[config.mk]
export PLATFORM = asap7
export DESIGN_NAME = berger_protected_mem
export DESIGN_NICKNAME = d
export VERILOG_FILES = /design/src/rtl/berger_protected_mem.sv
export SDC_FILE = /design/constraint.sdc
export NUM_CORES = 1
export LEC_CHECK = 0
export BUFFER_PORTS_ARGS = -buffer_cell BUFx2_ASAP7_75t_R
export CORE_UTILIZATION = 63
export CORNER = TC
export DETAILED_ROUTE_END_ITERATION = 12
export PLACE_DENSITY = 0.86
export SLEW_MARGIN = 10
export SYNTH_ARGS = -nofsm -noshare
export SYNTH_HDL_FRONTEND = slang
export SYNTH_SLANG_ARGS = --single-unit
[constraint.sdc]
# times in ps, capacitances in fF
create_clock -name clk -period 1207 [get_ports clk]
set_input_delay 0 -clock clk [delete_from_list [all_inputs] [get_ports clk]]
set_output_delay 0 -clock clk [all_outputs]
set_load 2 [all_outputs]
[src/rtl/berger_protected_mem.sv]
// Berger-coded memory: each word is stored as {data, zero_count(data)}, with a registered user
// read port, a background scrubber, error logging and an OR-mask fault-injection port.
module berger_protected_mem #(
    parameter int DATA_W = 8,
    parameter int ADDR_W = 4,
    parameter int CNT_W  = 8,
    localparam int CHK_W = $clog2(DATA_W + 1)
) (
    input  logic                    clk,
    input  logic                    rst,
    input  logic                    wr_en,
    input  logic [ADDR_W-1:0]       wr_addr,
    input  logic [DATA_W-1:0]       input_data,
    input  logic                    inj_en,
    input  logic [DATA_W+CHK_W-1:0] inj_mask,
    input  logic                    rd_en,
    input  logic [ADDR_W-1:0]       rd_addr,
    output logic [DATA_W-1:0]       output_data,
    output logic                    rd_valid,
    output logic                    rd_error,
    input  logic                    scrub_en,
    output logic                    scrub_busy,
    output logic                    scrub_done,
    input  logic                    err_clear,
    output logic [CNT_W-1:0]        err_count,
    output logic [ADDR_W-1:0]       err_addr,
    output logic                    err_addr_valid
);
    localparam int DEPTH = 2 ** ADDR_W;
    localparam int CW    = DATA_W + CHK_W;
    localparam logic [CW-1:0]    RST_WORD = {{DATA_W{1'b0}}, CHK_W'(DATA_W)};
    localparam logic [CNT_W-1:0] CNT_MAX  = '1;

    typedef enum logic [1:0] {S_IDLE, S_SCAN, S_DONE} state_t;

    function automatic logic [CHK_W-1:0] f_zeros(input logic [DATA_W-1:0] d);
        logic [CHK_W-1:0] c;
        c = '0;
        for (int i = 0; i < DATA_W; i++)
            if (!d[i]) c = c + CHK_W'(1);
        return c;
    endfunction

    function automatic logic f_bad(input logic [CW-1:0] w);
        return f_zeros(w[CW-1:CHK_W]) != w[CHK_W-1:0];
    endfunction

    logic [CW-1:0]     r_mem [DEPTH];
    logic [DATA_W-1:0] r_rd_data;
    logic              r_rd_valid;
    logic              r_rd_error;
    state_t            r_state;
    state_t            w_next;
    logic [ADDR_W-1:0] r_ptr;
    logic              r_sc_vld;
    logic [CW-1:0]     r_sc_word;
    logic [ADDR_W-1:0] r_sc_addr;
    logic [CNT_W-1:0]  r_cnt;
    logic [ADDR_W-1:0] r_ea;
    logic              r_av;

    logic [CW-1:0]     w_rd_word;
    logic              w_u_err;
    logic              w_s_err;
    logic              w_busy;
    logic              w_done;
    logic              w_sc_rd;
    logic [1:0]        w_inc;
    logic [CNT_W-1:0]  w_cnt_base;
    logic [CNT_W:0]    w_sum;
    logic              w_av_base;

    // Storage: a write beats a coincident injection to the same port
    always_ff @(posedge clk or posedge rst) begin
        if (rst) begin
            for (int i = 0; i < DEPTH; i++) r_mem[i] <= RST_WORD;
        end else if (wr_en) begin
            r_mem[wr_addr] <= {input_data, f_zeros(input_data)};
        end else if (inj_en) begin
            r_mem[wr_addr] <= r_mem[wr_addr] | inj_mask;
        end
    end

    // Combinational array read sees pre-write contents, giving read-old behaviour
    assign w_rd_word = r_mem[rd_addr];
    assign w_u_err   = rd_en & f_bad(w_rd_word);
    assign w_s_err   = r_sc_vld & f_bad(r_sc_word);

    always_ff @(posedge clk or posedge rst) begin
        if (rst) begin
            r_rd_data  <= '0;
            r_rd_valid <= 1'b0;
            r_rd_error <= 1'b0;
        end else begin
            r_rd_valid <= rd_en;
            r_rd_error <= w_u_err;
            if (rd_en) r_rd_data <= w_rd_word[CW-1:CHK_W];
        end
    end

    always_ff @(posedge clk or posedge rst) begin
        if (rst) r_state <= S_IDLE;
        else     r_state <= w_next;
    end

    always_comb begin
        w_next = r_state;
        case (r_state)
            S_IDLE: if (scrub_en) w_next = S_SCAN;
            S_SCAN: begin
                if (!scrub_en)
                    w_next = S_IDLE;
                else if (!rd_en && r_ptr == ADDR_W'(DEPTH - 1))
                    w_next = S_DONE;
            end
            S_DONE:  w_next = scrub_en ? S_SCAN : S_IDLE;
            default: w_next = S_IDLE;
        endcase
    end

    always_comb begin
        w_busy  = (r_state == S_SCAN);
        w_done  = (r_state == S_DONE);
        w_sc_rd = w_busy & scrub_en & ~rd_en;
    end

    // Scrub read is captured here and checked one cycle later
    always_ff @(posedge clk or posedge rst) begin
        if (rst) begin
            r_ptr     <= '0;
            r_sc_vld  <= 1'b0;
            r_sc_word <= '0;
            r_sc_addr <= '0;
        end else begin
            r_sc_vld <= w_sc_rd;
            if (w_sc_rd) begin
                r_sc_word <= r_mem[r_ptr];
                r_sc_addr <= r_ptr;
                r_ptr     <= r_ptr + ADDR_W'(1);
            end else if (r_state != S_SCAN) begin
                r_ptr <= '0;
            end
        end
    end

    // Clear applies first, so errors maturing in the same cycle land on a fresh log
    always_comb begin
        w_inc      = {1'b0, w_u_err} + {1'b0, w_s_err};
        w_cnt_base = err_clear ? '0 : r_cnt;
        w_sum      = {1'b0, w_cnt_base} + (CNT_W + 1)'(w_inc);
        w_av_base  = ~err_clear & r_av;
    end

    always_ff @(posedge clk or posedge rst) begin
        if (rst) begin
            r_cnt <= '0;
            r_ea  <= '0;
            r_av  <= 1'b0;
        end else begin
            r_cnt <= w_sum[CNT_W] ? CNT_MAX : w_sum[CNT_W-1:0];
            if (!w_av_base && (w_u_err || w_s_err)) begin
                r_av <= 1'b1;
                r_ea <= w_u_err ? rd_addr : r_sc_addr;
            end else begin
                r_av <= w_av_base;
            end
        end
    end

    assign output_data    = r_rd_data;
    assign rd_valid       = r_rd_valid;
    assign rd_error       = r_rd_error;
    assign scrub_busy     = w_busy;
    assign scrub_done     = w_done;
    assign err_count      = r_cnt;
    assign err_addr       = r_ea;
    assign err_addr_valid = r_av;

endmodule

==> results of run 1 <==
==> critical path: cells and delay by family <==
kind / cells / cell delay (ps)
fa+ha+maj: 1 / 43
buf+inv: 5 / 191
compound gates: 3 / 95
simple gates: 15 / 502
==> area by class of cell <==
cell class / instances / area, um^2 / share of cell area, %
multi-input combinational: 1437 / 143.2 / 51.42
sequential: 238 / 90.22 / 32.40
timing repair buffer: 145 / 11.56 / 4.152
tie: 238 / 10.41 / 3.738
inverter: 235 / 10.38 / 3.728
clock buffer: 50 / 7.990 / 2.869
tap: 148 / 4.316 / 1.550
clock inverter: 5 / 0.3937 / 0.1414
==> metal layers <==
layer	vias to the layer above	part of all wire, %
M7	-	0
M6	0	0
M5	2	4.2
M4	275	20
M3	2472	49
M2	11446	27
M1	7380	-
==> cells by family after synthesis <==
group           share of synthesized area [%]
other cells                           0.01695
xor+xnor                                1.633
fa+ha+maj                              0.8308
compound gates                          29.95
simple gates                            23.09
buf+inv                                 9.506
flops                                   34.97
==> path summary, 6_finish.rpt <==
kind	from	end	slack (ps)	cells after the start
worst min register to register	r_sc_word[2]	r_sc_word[2]	60	1
worst max register to register	r_mem[16]	err_count[3]	417	21
min in group asynchronous	rst	r_mem[171]	7	8
max in group asynchronous	rst	r_mem[27]	870	10
worst min-delay path	err_clear	err_count[7]	4	7
worst max-delay path	rd_addr[0]	err_count[3]	389	24
==> power by group <==
| part | switching [mW] | internal, mW | leakage (nW) | total, mW |
|---|---|---|---|---|
| combinational | 0.184 | 0.221 | 137 | 0.406 |
| sequential | 0.0695 | 0.290 | 43.8 | 0.359 |
| clock | 0.0897 | 0.127 | 11.2 | 0.217 |
| total | 0.343 | 0.638 | 192 | 0.982 |
==> through the flow <==
step	total power, mW	setup slack [ps]	std cells	hold slack [ps]	utilization (%)
after floorplan	0.7131	277.8	2326	-10.38	-
after global placement	0.7487	358.2	2370	23.94	65.53
after detailed placement	0.7559	337.4	2370	24.80	65.53
after CTS	0.9728	411.4	2495	1.238	68.90
after global routing	1.007	383.0	2496	0.6421	69.01
final	0.9818	388.8	2496	3.652	69.01
==> Yosys cell counts (all sizes together) <==
library cell	count
XOR2	4
NOR3	2
AO22	5
OA31	1
NOR2	86
OA21	185
OA33	20
XNOR2	22
OA211	287
AO32	1
BUF	178
OR2	22
AND3	43
NAND3	2
FA	6
OAI22	2
OR3	90
OR5	13
INV	235
AND5	1
AO21	210
AND2	64
OR4	5
AND4	2
MAJ	7
AOI21	4
DFFASRHQN	238
TIEHI	1
NAND2	338
AOI211	2
OAI21	13
==> registers in the layout, summed over array words and instances, names as in the netlist <==
name            count
err_count           8
r_state             2
r_sc_word          12
r_ptr               4
err_addr_valid      1
r_sc_addr           4
r_sc_vld            1
r_mem             192
rd_error            1
rd_valid            1
err_addr            4
output_data         8
==> repair_timing <==
| item | in CTS | in global routing |
|---|---|---|
| endpoints found under the hold margin | 293 | 0 |
| hold buffers | 70 | 0 |
| endpoints found under the setup margin | 0 | 0 |
==> results.ini, run 1 <==
[logic_synthesis]
main_area_contributors_after_synthesis=DFFASRHQNx1_ASAP7_75t_R 35%, OA211x2_ASAP7_75t_R 13%, NAND2x1_ASAP7_75t_R 11%, OA21x2_ASAP7_75t_R 7.3%, AO21x1_ASAP7_75t_R 7.1%
cell_area_after_synthesis_um2=258.0
synth_cell_types=43
synth.top_cell.area_share_pct=34.97
avgSynthCellArea_um2=0.1235
syn-instance-count=2089
synth_area_leader_cell=DFFASRHQNx1_ASAP7_75t_R
synth.ff_latch_count=238
synth.yosys.seq_area_share_pct=34.97
yosys_warnings=1

[global_routing]
grt_use_m2_pct=37.75
grt-busiest-layer=M2
first_global_vias=18504
grt_pass1_wl_um=10490
global_route.usage.m4_pct=5.647
grt_max_degree=132
m3_usage_pct=34.41
gr-usage-all-layers_pct=16.71
grt_overflow_total=0

[die]
die_width_um=22.24
row_count=74
die-area_um2=494.4
floorplan.initialDensity_pct=63.93
placeableCoreArea_um2=403.5
fp.dieH_um=22.24
num_io_pins=60

[power_and_ir_drop]
vdd.ir_drop.worst_v=0.001560
power_per_cell_area_nw_per_um2=3526
power.leakage_nw=192.4

[critical_path]
crit_path_max_fanout=80
crit_path_frequent_cell=OR3x1_ASAP7_75t_R
kind_of_capture_point_of_the_worst_setup_path=flop
cp_slowest_stage_delay_ps=101
worst_path_arrival_time_ps=916
timing.setup.critical_path_class=in -> reg
crit_required_ps=1305
worst_setup_path_start_kind=primary input
crit_chain=BUFx2, BUFx3, BUFx3, NAND2x1, OA211x2, OR3x1, AND3x1, NOR2x2, NOR2x1, AND3x1, OR4x1, OR5x1, OA211x2, OR4x2, NAND2x2, INVx4, FAx1, OR3x1, OR3x1, OR3x1, OR3x1, OR2x2, OAI21x1, BUFx2
crit_slowest_cell=BUFx3_ASAP7_75t_R

[cells_and_area]
most-common-layout-cells=336 x NAND2x1_ASAP7_75t_R, 287 x OA211x2_ASAP7_75t_R, 238 x DFFASRHQNx1_ASAP7_75t_R, 238 x TIEHIx1_ASAP7_75t_R, 232 x INVx1_ASAP7_75t_R
finish.net_count=2366
drive_gt1_share_pct=34.84
finish.instance_area_um2=278.5
commonest_non_fill_non_tap_cell_in_the_layout=NAND2x1_ASAP7_75t_R
antenna_cells_inserted=0
nFillCells=2029
areaGrowthSynthToFinish_pct=7.940

[clocking]
clkSinkCount=238
clockRootBuffer=BUFx4_ASAP7_75t_R
cts_setup_buffers=0
clock_tree.htree_level_count=1
clock_pin_slew_on_the_worst_setup_and_hold_paths_ps=16
tritoncts.num_buffers=30
cts_max_path_buffers=3
worstSkewPairLatency_ps=109
cts_tree=done

[detailed_routing]
drt_pre_antenna_iters=4
wl_per_cell_um=2.841
via_count=21575
drc_errors=0
m4_length_um=1418
detail_route.vias_per_cell=8.644
wl_m2_um=1906
postRouteAntennaNets=0
detailedRoute.firstIterationViolations=737
routed_wl_um=7090
m3_wirelength_um=3467

[placement]
numPortBuffers=59
detailed_place.area_um2=264.4
hpwl_um=4363
gp_routability_congestion=0.6184

[sta]
hold_viol_final=0
timing.clock.skew_ps=8.718
setup_violation_total_in_the_final_timing_report=0
rsz0062_at_grt=false
max-slew-margin-rel_pct=10.31
final-max-slew-violation-count=0
timing.final.crit_period_ps=818.2
peak_freq_ghz=1.222
worst_slew_pin_slew_ps=287.0
layout_worst_path_cycle_share_pct=67.79
setup-tns-final_ps=0

[job]
cap_violations=0

[run_status]
status=completed

[min_path]
worst_hold_path_type=in -> reg

Note: power is estimated with default switching activity, not from simulation.
==> run 2, diff against run 1 <==
--- a/config.mk
+++ b/config.mk
@@ -5,11 +5,12 @@
 export SDC_FILE = /design/constraint.sdc
 export NUM_CORES = 1
 export LEC_CHECK = 0
+export ABC_AREA = 1
 export BUFFER_PORTS_ARGS = -buffer_cell BUFx2_ASAP7_75t_R
-export CORE_UTILIZATION = 63
+export CORE_UTILIZATION = 57
 export CORNER = TC
 export DETAILED_ROUTE_END_ITERATION = 12
-export PLACE_DENSITY = 0.86
+export PLACE_DENSITY = 0.82
 export SLEW_MARGIN = 10
 export SYNTH_ARGS = -nofsm -noshare
 export SYNTH_HDL_FRONTEND = slang
==> constraint.sdc (replaced) <==
# times in ps, capacitances in fF
create_clock -name clk -period 740 [get_ports clk]
set_input_delay 0 -clock clk [delete_from_list [all_inputs] [get_ports clk]]
set_output_delay 0 -clock clk [all_outputs]
set_load 2 [all_outputs]
==> results.ini, run 2 <==
[clocking]
cts_max_path_buffers=3
clock_tree.htree_level_count=1
tritoncts.num_buffers=30
clock_pin_slew_on_the_worst_setup_and_hold_paths_ps=16
clockRootBuffer=BUFx4_ASAP7_75t_R
worstSkewPairLatency_ps=108
cts_tree=done
clkSinkCount=238

[sta]
timing.final.crit_period_ps=712.3
hold_ws_ps=-7.542
hold_viol_final=20
peak_freq_ghz=1.404
layout_worst_path_cycle_share_pct=96.26
setup_violation_total_in_the_final_timing_report=0
rsz0062_at_grt=false
setup-tns-final_ps=0
timing.clock.skew_ps=8.906
max-slew-margin-rel_pct=-9.413
timing.final.ws_setup_ps=27.66
worst_slew_pin_slew_ps=350.1
final-max-slew-violation-count=34

[logic_synthesis]
synth_area_leader_cell=DFFASRHQNx1_ASAP7_75t_R
synthArstFlopShare_pct=100.0
main_area_contributors_after_synthesis=DFFASRHQNx1_ASAP7_75t_R 36%, OA21x2_ASAP7_75t_R 11%, AO21x1_ASAP7_75t_R 8.7%, NAND2x1_ASAP7_75t_R 8.7%, AO22x1_ASAP7_75t_R 5.1%
syn-instance-count=2032
cell_area_after_synthesis_um2=253.2
synth_cell_types=37
avgSynthCellArea_um2=0.1246
synth_xor_area_share_pct=0.6967
netlist_top_cells_count=283 x OA21x2_ASAP7_75t_R, 275 x INVx1_ASAP7_75t_R, 252 x AO21x1_ASAP7_75t_R, 252 x NAND2x1_ASAP7_75t_R, 238 x DFFASRHQNx1_ASAP7_75t_R
synth.top_cell.area_share_pct=35.63
synth.yosys.seq_area_share_pct=35.63
post_synthesis_simple_gate_area_fraction_pct=15.71
synth.ff_latch_count=238
yosys.area_share.adder_pct=0.5355
ys.flop_type=DFFASRHQNx1_ASAP7_75t_R
dominant_combinational_cell_family_by_area_after_synthesis=compound AO/OA/AOI/OAI gates
yosys_warnings=1
yosysMostFrequentCell=OA21x2_ASAP7_75t_R
synth_compound_area_share_pct=37.02

[global_routing]
first_global_vias=18257
grt_max_degree=140
grt_overflow_total=0
grt_pass1_wl_um=10260
gr-usage-all-layers_pct=15.39

[job]
cap_violations=0

[cells_and_area]
drive_gt1_share_pct=23.55
antenna_cells_inserted=0
commonest_non_fill_non_tap_cell_in_the_layout=OA21x2_ASAP7_75t_R
largest_register_ff_count=192
top_register_by_number_of_flip_flops=r_mem
finish.instance_area_um2=273.3
finish.net_count=2301
most-common-layout-cells=283 x OA21x2_ASAP7_75t_R, 273 x INVx1_ASAP7_75t_R, 252 x NAND2x1_ASAP7_75t_R
areaGrowthSynthToFinish_pct=7.917
top_regs=r_mem x192, r_sc_word x12

[die]
placeableCoreArea_um2=436.7
die-area_um2=532.5
num_io_pins=60
floorplan.initialDensity_pct=57.98
fp.dieH_um=23.08
row_count=77
die_width_um=23.08

[critical_path]
worst_setup_path_start_kind=flop
crit_required_ps=827
worst_path_arrival_time_ps=800
crit_path_max_fanout=4
setup.reg_to_reg.worst_slack_ps=28
startpoint_of_the_lowest_slack_register_to_register_path=r_sc_word[5]
timing.rr.end=err_count[4]
kind_of_capture_point_of_the_worst_setup_path=flop
worst_r2r_path_depth=22
timing.setup.critical_path_class=reg -> reg

[detailed_routing]
wl_per_cell_um=2.864
drc_errors=0
detailedRoute.firstIterationViolations=663
postRouteAntennaNets=0
drt_pre_antenna_iters=6
routed_wl_um=6971
via_count=20614
detail_route.vias_per_cell=8.469

[placement]
gp_routability_congestion=0.6042
place_ws_ps=5.091
numPortBuffers=59
hpwl_um=4322
detailed_place.area_um2=262.6

[run_status]
status=finished with violations
violations_in_the_final_reports=negative hold slack, max-slew violations

[power_and_ir_drop]
vdd.ir_drop.worst_v=0.002779
power_per_cell_area_nw_per_um2=5379
power.leakage_nw=186.1

[min_path]
worst_hold_path_type=in -> async

run 2: cells by family after synthesis:
kind of cell    after synthesis
fa+ha+maj                     7
other cells                   1
flops                       238
buf+inv                     456
simple gates                442
xor+xnor                     11
compound gates              877
run 2: repair_timing:
item / 4_1_cts / 5_1_grt
setup buffers: 0 / 3
setup endpoints to repair: 0 / 3
hold buffers: 32 / 0
endpoints found under the hold margin: 190 / 0
run 2: metal layers:
metal  vias to the layer above  GRT usage (%)  wire (um)
M7                           -              0          0
M6                           0              0          0
M4                         240          4.007       1274
M5                           2          3.311        235
M3                        2178          34.18       3611
M2                       11136          33.22       1849
M1                        7058              -          -
run 2: worst max-delay path: stages, from the launching register on:
cell and delay [ps]:
DFFASRHQNx1_ASAP7_75t_R 73, NAND2x1_ASAP7_75t_R 29, AO21x2_ASAP7_75t_R 29, OAI21x1_ASAP7_75t_R 11
OA21x2_ASAP7_75t_R 20, XOR2x2_ASAP7_75t_R 38, INVx1_ASAP7_75t_R 14, FAx1_ASAP7_75t_R 70
FAx1_ASAP7_75t_R 75, XOR2x2_ASAP7_75t_R 41, OR3x1_ASAP7_75t_R 16, AO21x1_ASAP7_75t_R 15
OA21x2_ASAP7_75t_R 27, FAx1_ASAP7_75t_R 19, INVx1_ASAP7_75t_R 16, AND3x1_ASAP7_75t_R 31
AND3x1_ASAP7_75t_R 32, AND3x4_ASAP7_75t_R 31, AND2x2_ASAP7_75t_R 24, AND3x2_ASAP7_75t_R 35
INVx2_ASAP7_75t_R 16, OAI21x1_ASAP7_75t_R 10, BUFx2_ASAP7_75t_R 19
run 2: final cells by class:
type / instances / area (um^2)
fill: 2273 / 163.5
multi-input combinational: 1337 / 136.8
sequential: 238 / 90.22
inverter: 281 / 12.58
timing repair buffer: 134 / 10.98
tie: 238 / 10.41
clock buffer: 52 / 7.786
tap: 154 / 4.491
run 2: power by group:
| group | total, mW | switching (mW) | internal (mW) |
|---|---|---|---|
| Clock | 0.337 | 0.142 | 0.195 |
| Sequential | 0.529 | 0.0618 | 0.467 |
| Combinational | 0.604 | 0.334 | 0.269 |
| Total | 1.47 | 0.538 | 0.932 |
run 2: per-stage QoR:
step / hold slack, ps / instances / utilization [%] / power (mW)
6_report: -7.542 / 2434 / 62.57 / 1.470
5_1_grt: 0.4120 / 2434 / 62.57 / 1.509
4_1_cts: 0.7409 / 2431 / 62.47 / 1.457
3_5_place_dp: 22.89 / 2347 / 60.13 / 1.124
3_3_place_gp: 22.45 / 2347 / 60.13 / 1.112
2_1_floorplan: -10.38 / 2269 / - / 1.053
run 2: how the worst max path moves through the flow:
stage                            start  cells past startpoint            to  slack, ps
after floorplan           r_sc_word[4]                     22  err_count[0]         50
after global placement      rd_addr[0]                     28  err_count[0]         23
after detailed placement    rd_addr[0]                     28  err_count[0]          5
after CTS                 r_sc_word[4]                     22  err_count[4]          4
after global routing      r_sc_word[5]                     22  err_count[4]          4
final                     r_sc_word[5]                     22  err_count[4]         28
==> run 3, diff against run 2 <==
--- a/config.mk
+++ b/config.mk
@@ -10,7 +10,7 @@
 export CORE_UTILIZATION = 57
 export CORNER = TC
 export DETAILED_ROUTE_END_ITERATION = 12
-export PLACE_DENSITY = 0.82
+export PLACE_DENSITY = 0.79
 export SLEW_MARGIN = 10
 export SYNTH_ARGS = -nofsm -noshare
 export SYNTH_HDL_FRONTEND = slang
==> constraint.sdc (replaced) <==
# times in ps, capacitances in fF
create_clock -name clk -period 590 [get_ports clk]
set_input_delay 0 -clock clk [delete_from_list [all_inputs] [get_ports clk]]
set_output_delay 0 -clock clk [all_outputs]
set_load 2 [all_outputs]
==> results.ini, run 3 (synthesized netlist as in run 2, its figures left out) <==
[sta]
timing.final.crit_period_ps=655.0
layout_worst_path_cycle_share_pct=111.0
rsz0062_at_grt=true
max-slew-margin-rel_pct=12.49
setup_violation_total_in_the_final_timing_report=8
hold_viol_final=0
timing.final.ws_setup_ps=-65.00
final-max-slew-violation-count=0
timing.clock.skew_ps=7.954
hold_ws_ps=2.264
peak_freq_ghz=1.527
worst_slew_pin_slew_ps=280.0

[detailed_routing]
via_count=20850
drt_pre_antenna_iters=4
postRouteAntennaNets=0
wl_per_cell_um=2.741
drc_errors=0
detailedRoute.firstIterationViolations=625
routed_wl_um=7062
detail_route.vias_per_cell=8.094

[die]
placeableCoreArea_um2=436.7
num_io_pins=60
fp.dieH_um=23.08
floorplan.initialDensity_pct=57.98
row_count=77
die_width_um=23.08
die-area_um2=532.5

[placement]
numPortBuffers=59
hpwl_um=4422
numPlacedInstances=2476
detailed_place.area_um2=275.0
gp_routability_congestion=0.6005

[min_path]
worst_hold_path_type=in -> reg

[clocking]
clock_pin_slew_on_the_worst_setup_and_hold_paths_ps=17
worstSkewPairLatency_ps=108
cts_max_path_buffers=3
clkSinkCount=238
tritoncts.num_buffers=30
clock_tree.htree_level_count=1
clockRootBuffer=BUFx4_ASAP7_75t_R
cts_tree=done

[run_status]
violations_in_the_final_reports=negative setup slack
status=finished with violations

[critical_path]
kind_of_capture_point_of_the_worst_setup_path=flop
worst_path_arrival_time_ps=745
timing.setup.critical_path_class=reg -> reg
worst_setup_path_start_kind=flop
crit_required_ps=680
crit_path_max_fanout=3

[cells_and_area]
top_regs=r_mem x192, r_sc_word x12
areaGrowthSynthToFinish_pct=13.08
commonest_non_fill_non_tap_cell_in_the_layout=OA21x2_ASAP7_75t_R
top_register_by_number_of_flip_flops=r_mem
finish.net_count=2442
area.sequential_um2=90.22
largest_register_ff_count=192
most-common-layout-cells=283 x OA21x2_ASAP7_75t_R, 272 x INVx1_ASAP7_75t_R, 252 x NAND2x1_ASAP7_75t_R
drive_gt1_share_pct=28.08
antenna_cells_inserted=0
finish.instance_area_um2=286.3
nFillCells=2281
number_of_non_filler_instances_in_the_completed_layout=2576
area_used_by_multi_input_combinational_logic_um2=137.0

[global_routing]
grt_max_degree=97
grt_pass1_wl_um=10490
first_global_vias=18939
grt_overflow_total=0
gr-usage-all-layers_pct=15.79

[power_and_ir_drop]
power_per_cell_area_nw_per_um2=6733
vdd.ir_drop.worst_v=0.002902
power.leakage_nw=203.9
p_total_mw=1.928

[job]
cap_violations=0

-- run 3: cell types whose count changed in the layout (fill, tap and decap cells not counted), moves of 3 or more --
cell and change:
BUFx8_ASAP7_75t_R -3, BUFx6f_ASAP7_75t_R +14, BUFx2_ASAP7_75t_R +7, BUFx3_ASAP7_75t_R +124
-- run 3: path summary, 6_finish.rpt --
check | slack (ps) | depth (start not counted) | end | from
max in group asynchronous | 433 | 9 | r_mem[59] | rst
hold / removal | 2 | 5 | r_mem[179] | inj_mask[11]
setup / recovery | -65 | 21 | err_count[6] | r_sc_word[5]
setup reg to reg | -65 | 21 | err_count[6] | r_sc_word[5]
hold reg to reg | 61 | 1 | r_sc_word[0] | r_sc_word[0]
min in group asynchronous | 12 | 8 | r_mem[3] | rst
-- run 3: layout make-up --
class	count	share of cell area (%)
Tie cell	238	3.636
Tap cell	154	1.568
Timing Repair Buffer	275	8.366
Clock buffer	53	2.683
Sequential cell	238	31.51
Multi-Input combinational cell	1337	47.83
Inverter	281	4.410
-- run 3: power breakdown --
group / switching, mW / internal, mW / total (mW)
Clock: 0.178 / 0.239 / 0.418
Combinational: 0.440 / 0.411 / 0.851
Sequential: 0.0732 / 0.586 / 0.659
-- run 3: repair_timing --
item,4_1_cts,5_1_grt
pin swaps,11,15
hold buffers,35,1
setup buffers,5,6
endpoints found under the hold margin,208,1
setup endpoints to repair,8,8
-- run 3: through the flow --
stage | setup slack [ps] | util (%) | TNS (ps)
after floorplan | -63.08 | - | -389.8
after global placement | -72.62 | 62.96 | -502.5
after detailed placement | -76.10 | 62.96 | -539.2
after CTS | -55.22 | 65.43 | -416.8
after global routing | -80.91 | 65.57 | -608.2
final | -65.00 | 65.57 | -473.3
-- run 3: metal layers --
metal / global-route usage (%) / vias up / wire [um]
M4: 4.676 / 250 / 1264
M5: 3.160 / 10 / 230
M1: - / 7341 / -
M6: 0 / 0 / 8
M2: 34.33 / 11158 / 1914
M7: 0 / - / 0
M3: 34.64 / 2091 / 3645
-- run 3: critical path, stage by stage, from the launching register on --
cell and delay, ps:
DFFASRHQNx1_ASAP7_75t_R 71, NAND2x1_ASAP7_75t_R 25, AO21x2_ASAP7_75t_R 26, OAI21x1_ASAP7_75t_R 11, OA21x2_ASAP7_75t_R 20, XOR2x2_ASAP7_75t_R 36
INVx2_ASAP7_75t_R 10, FAx1_ASAP7_75t_R 64, FAx1_ASAP7_75t_R 74, XOR2x2_ASAP7_75t_R 36, OR3x1_ASAP7_75t_R 29, AO21x1_ASAP7_75t_R 22
OA21x2_ASAP7_75t_R 28, FAx1_ASAP7_75t_R 21, INVx1_ASAP7_75t_R 16, AND3x1_ASAP7_75t_R 22, AND3x1_ASAP7_75t_R 22, AND3x4_ASAP7_75t_R 26
BUFx3_ASAP7_75t_R 20, AND3x1_ASAP7_75t_R 20, NAND2x1_ASAP7_75t_R 12, OA21x2_ASAP7_75t_R 23
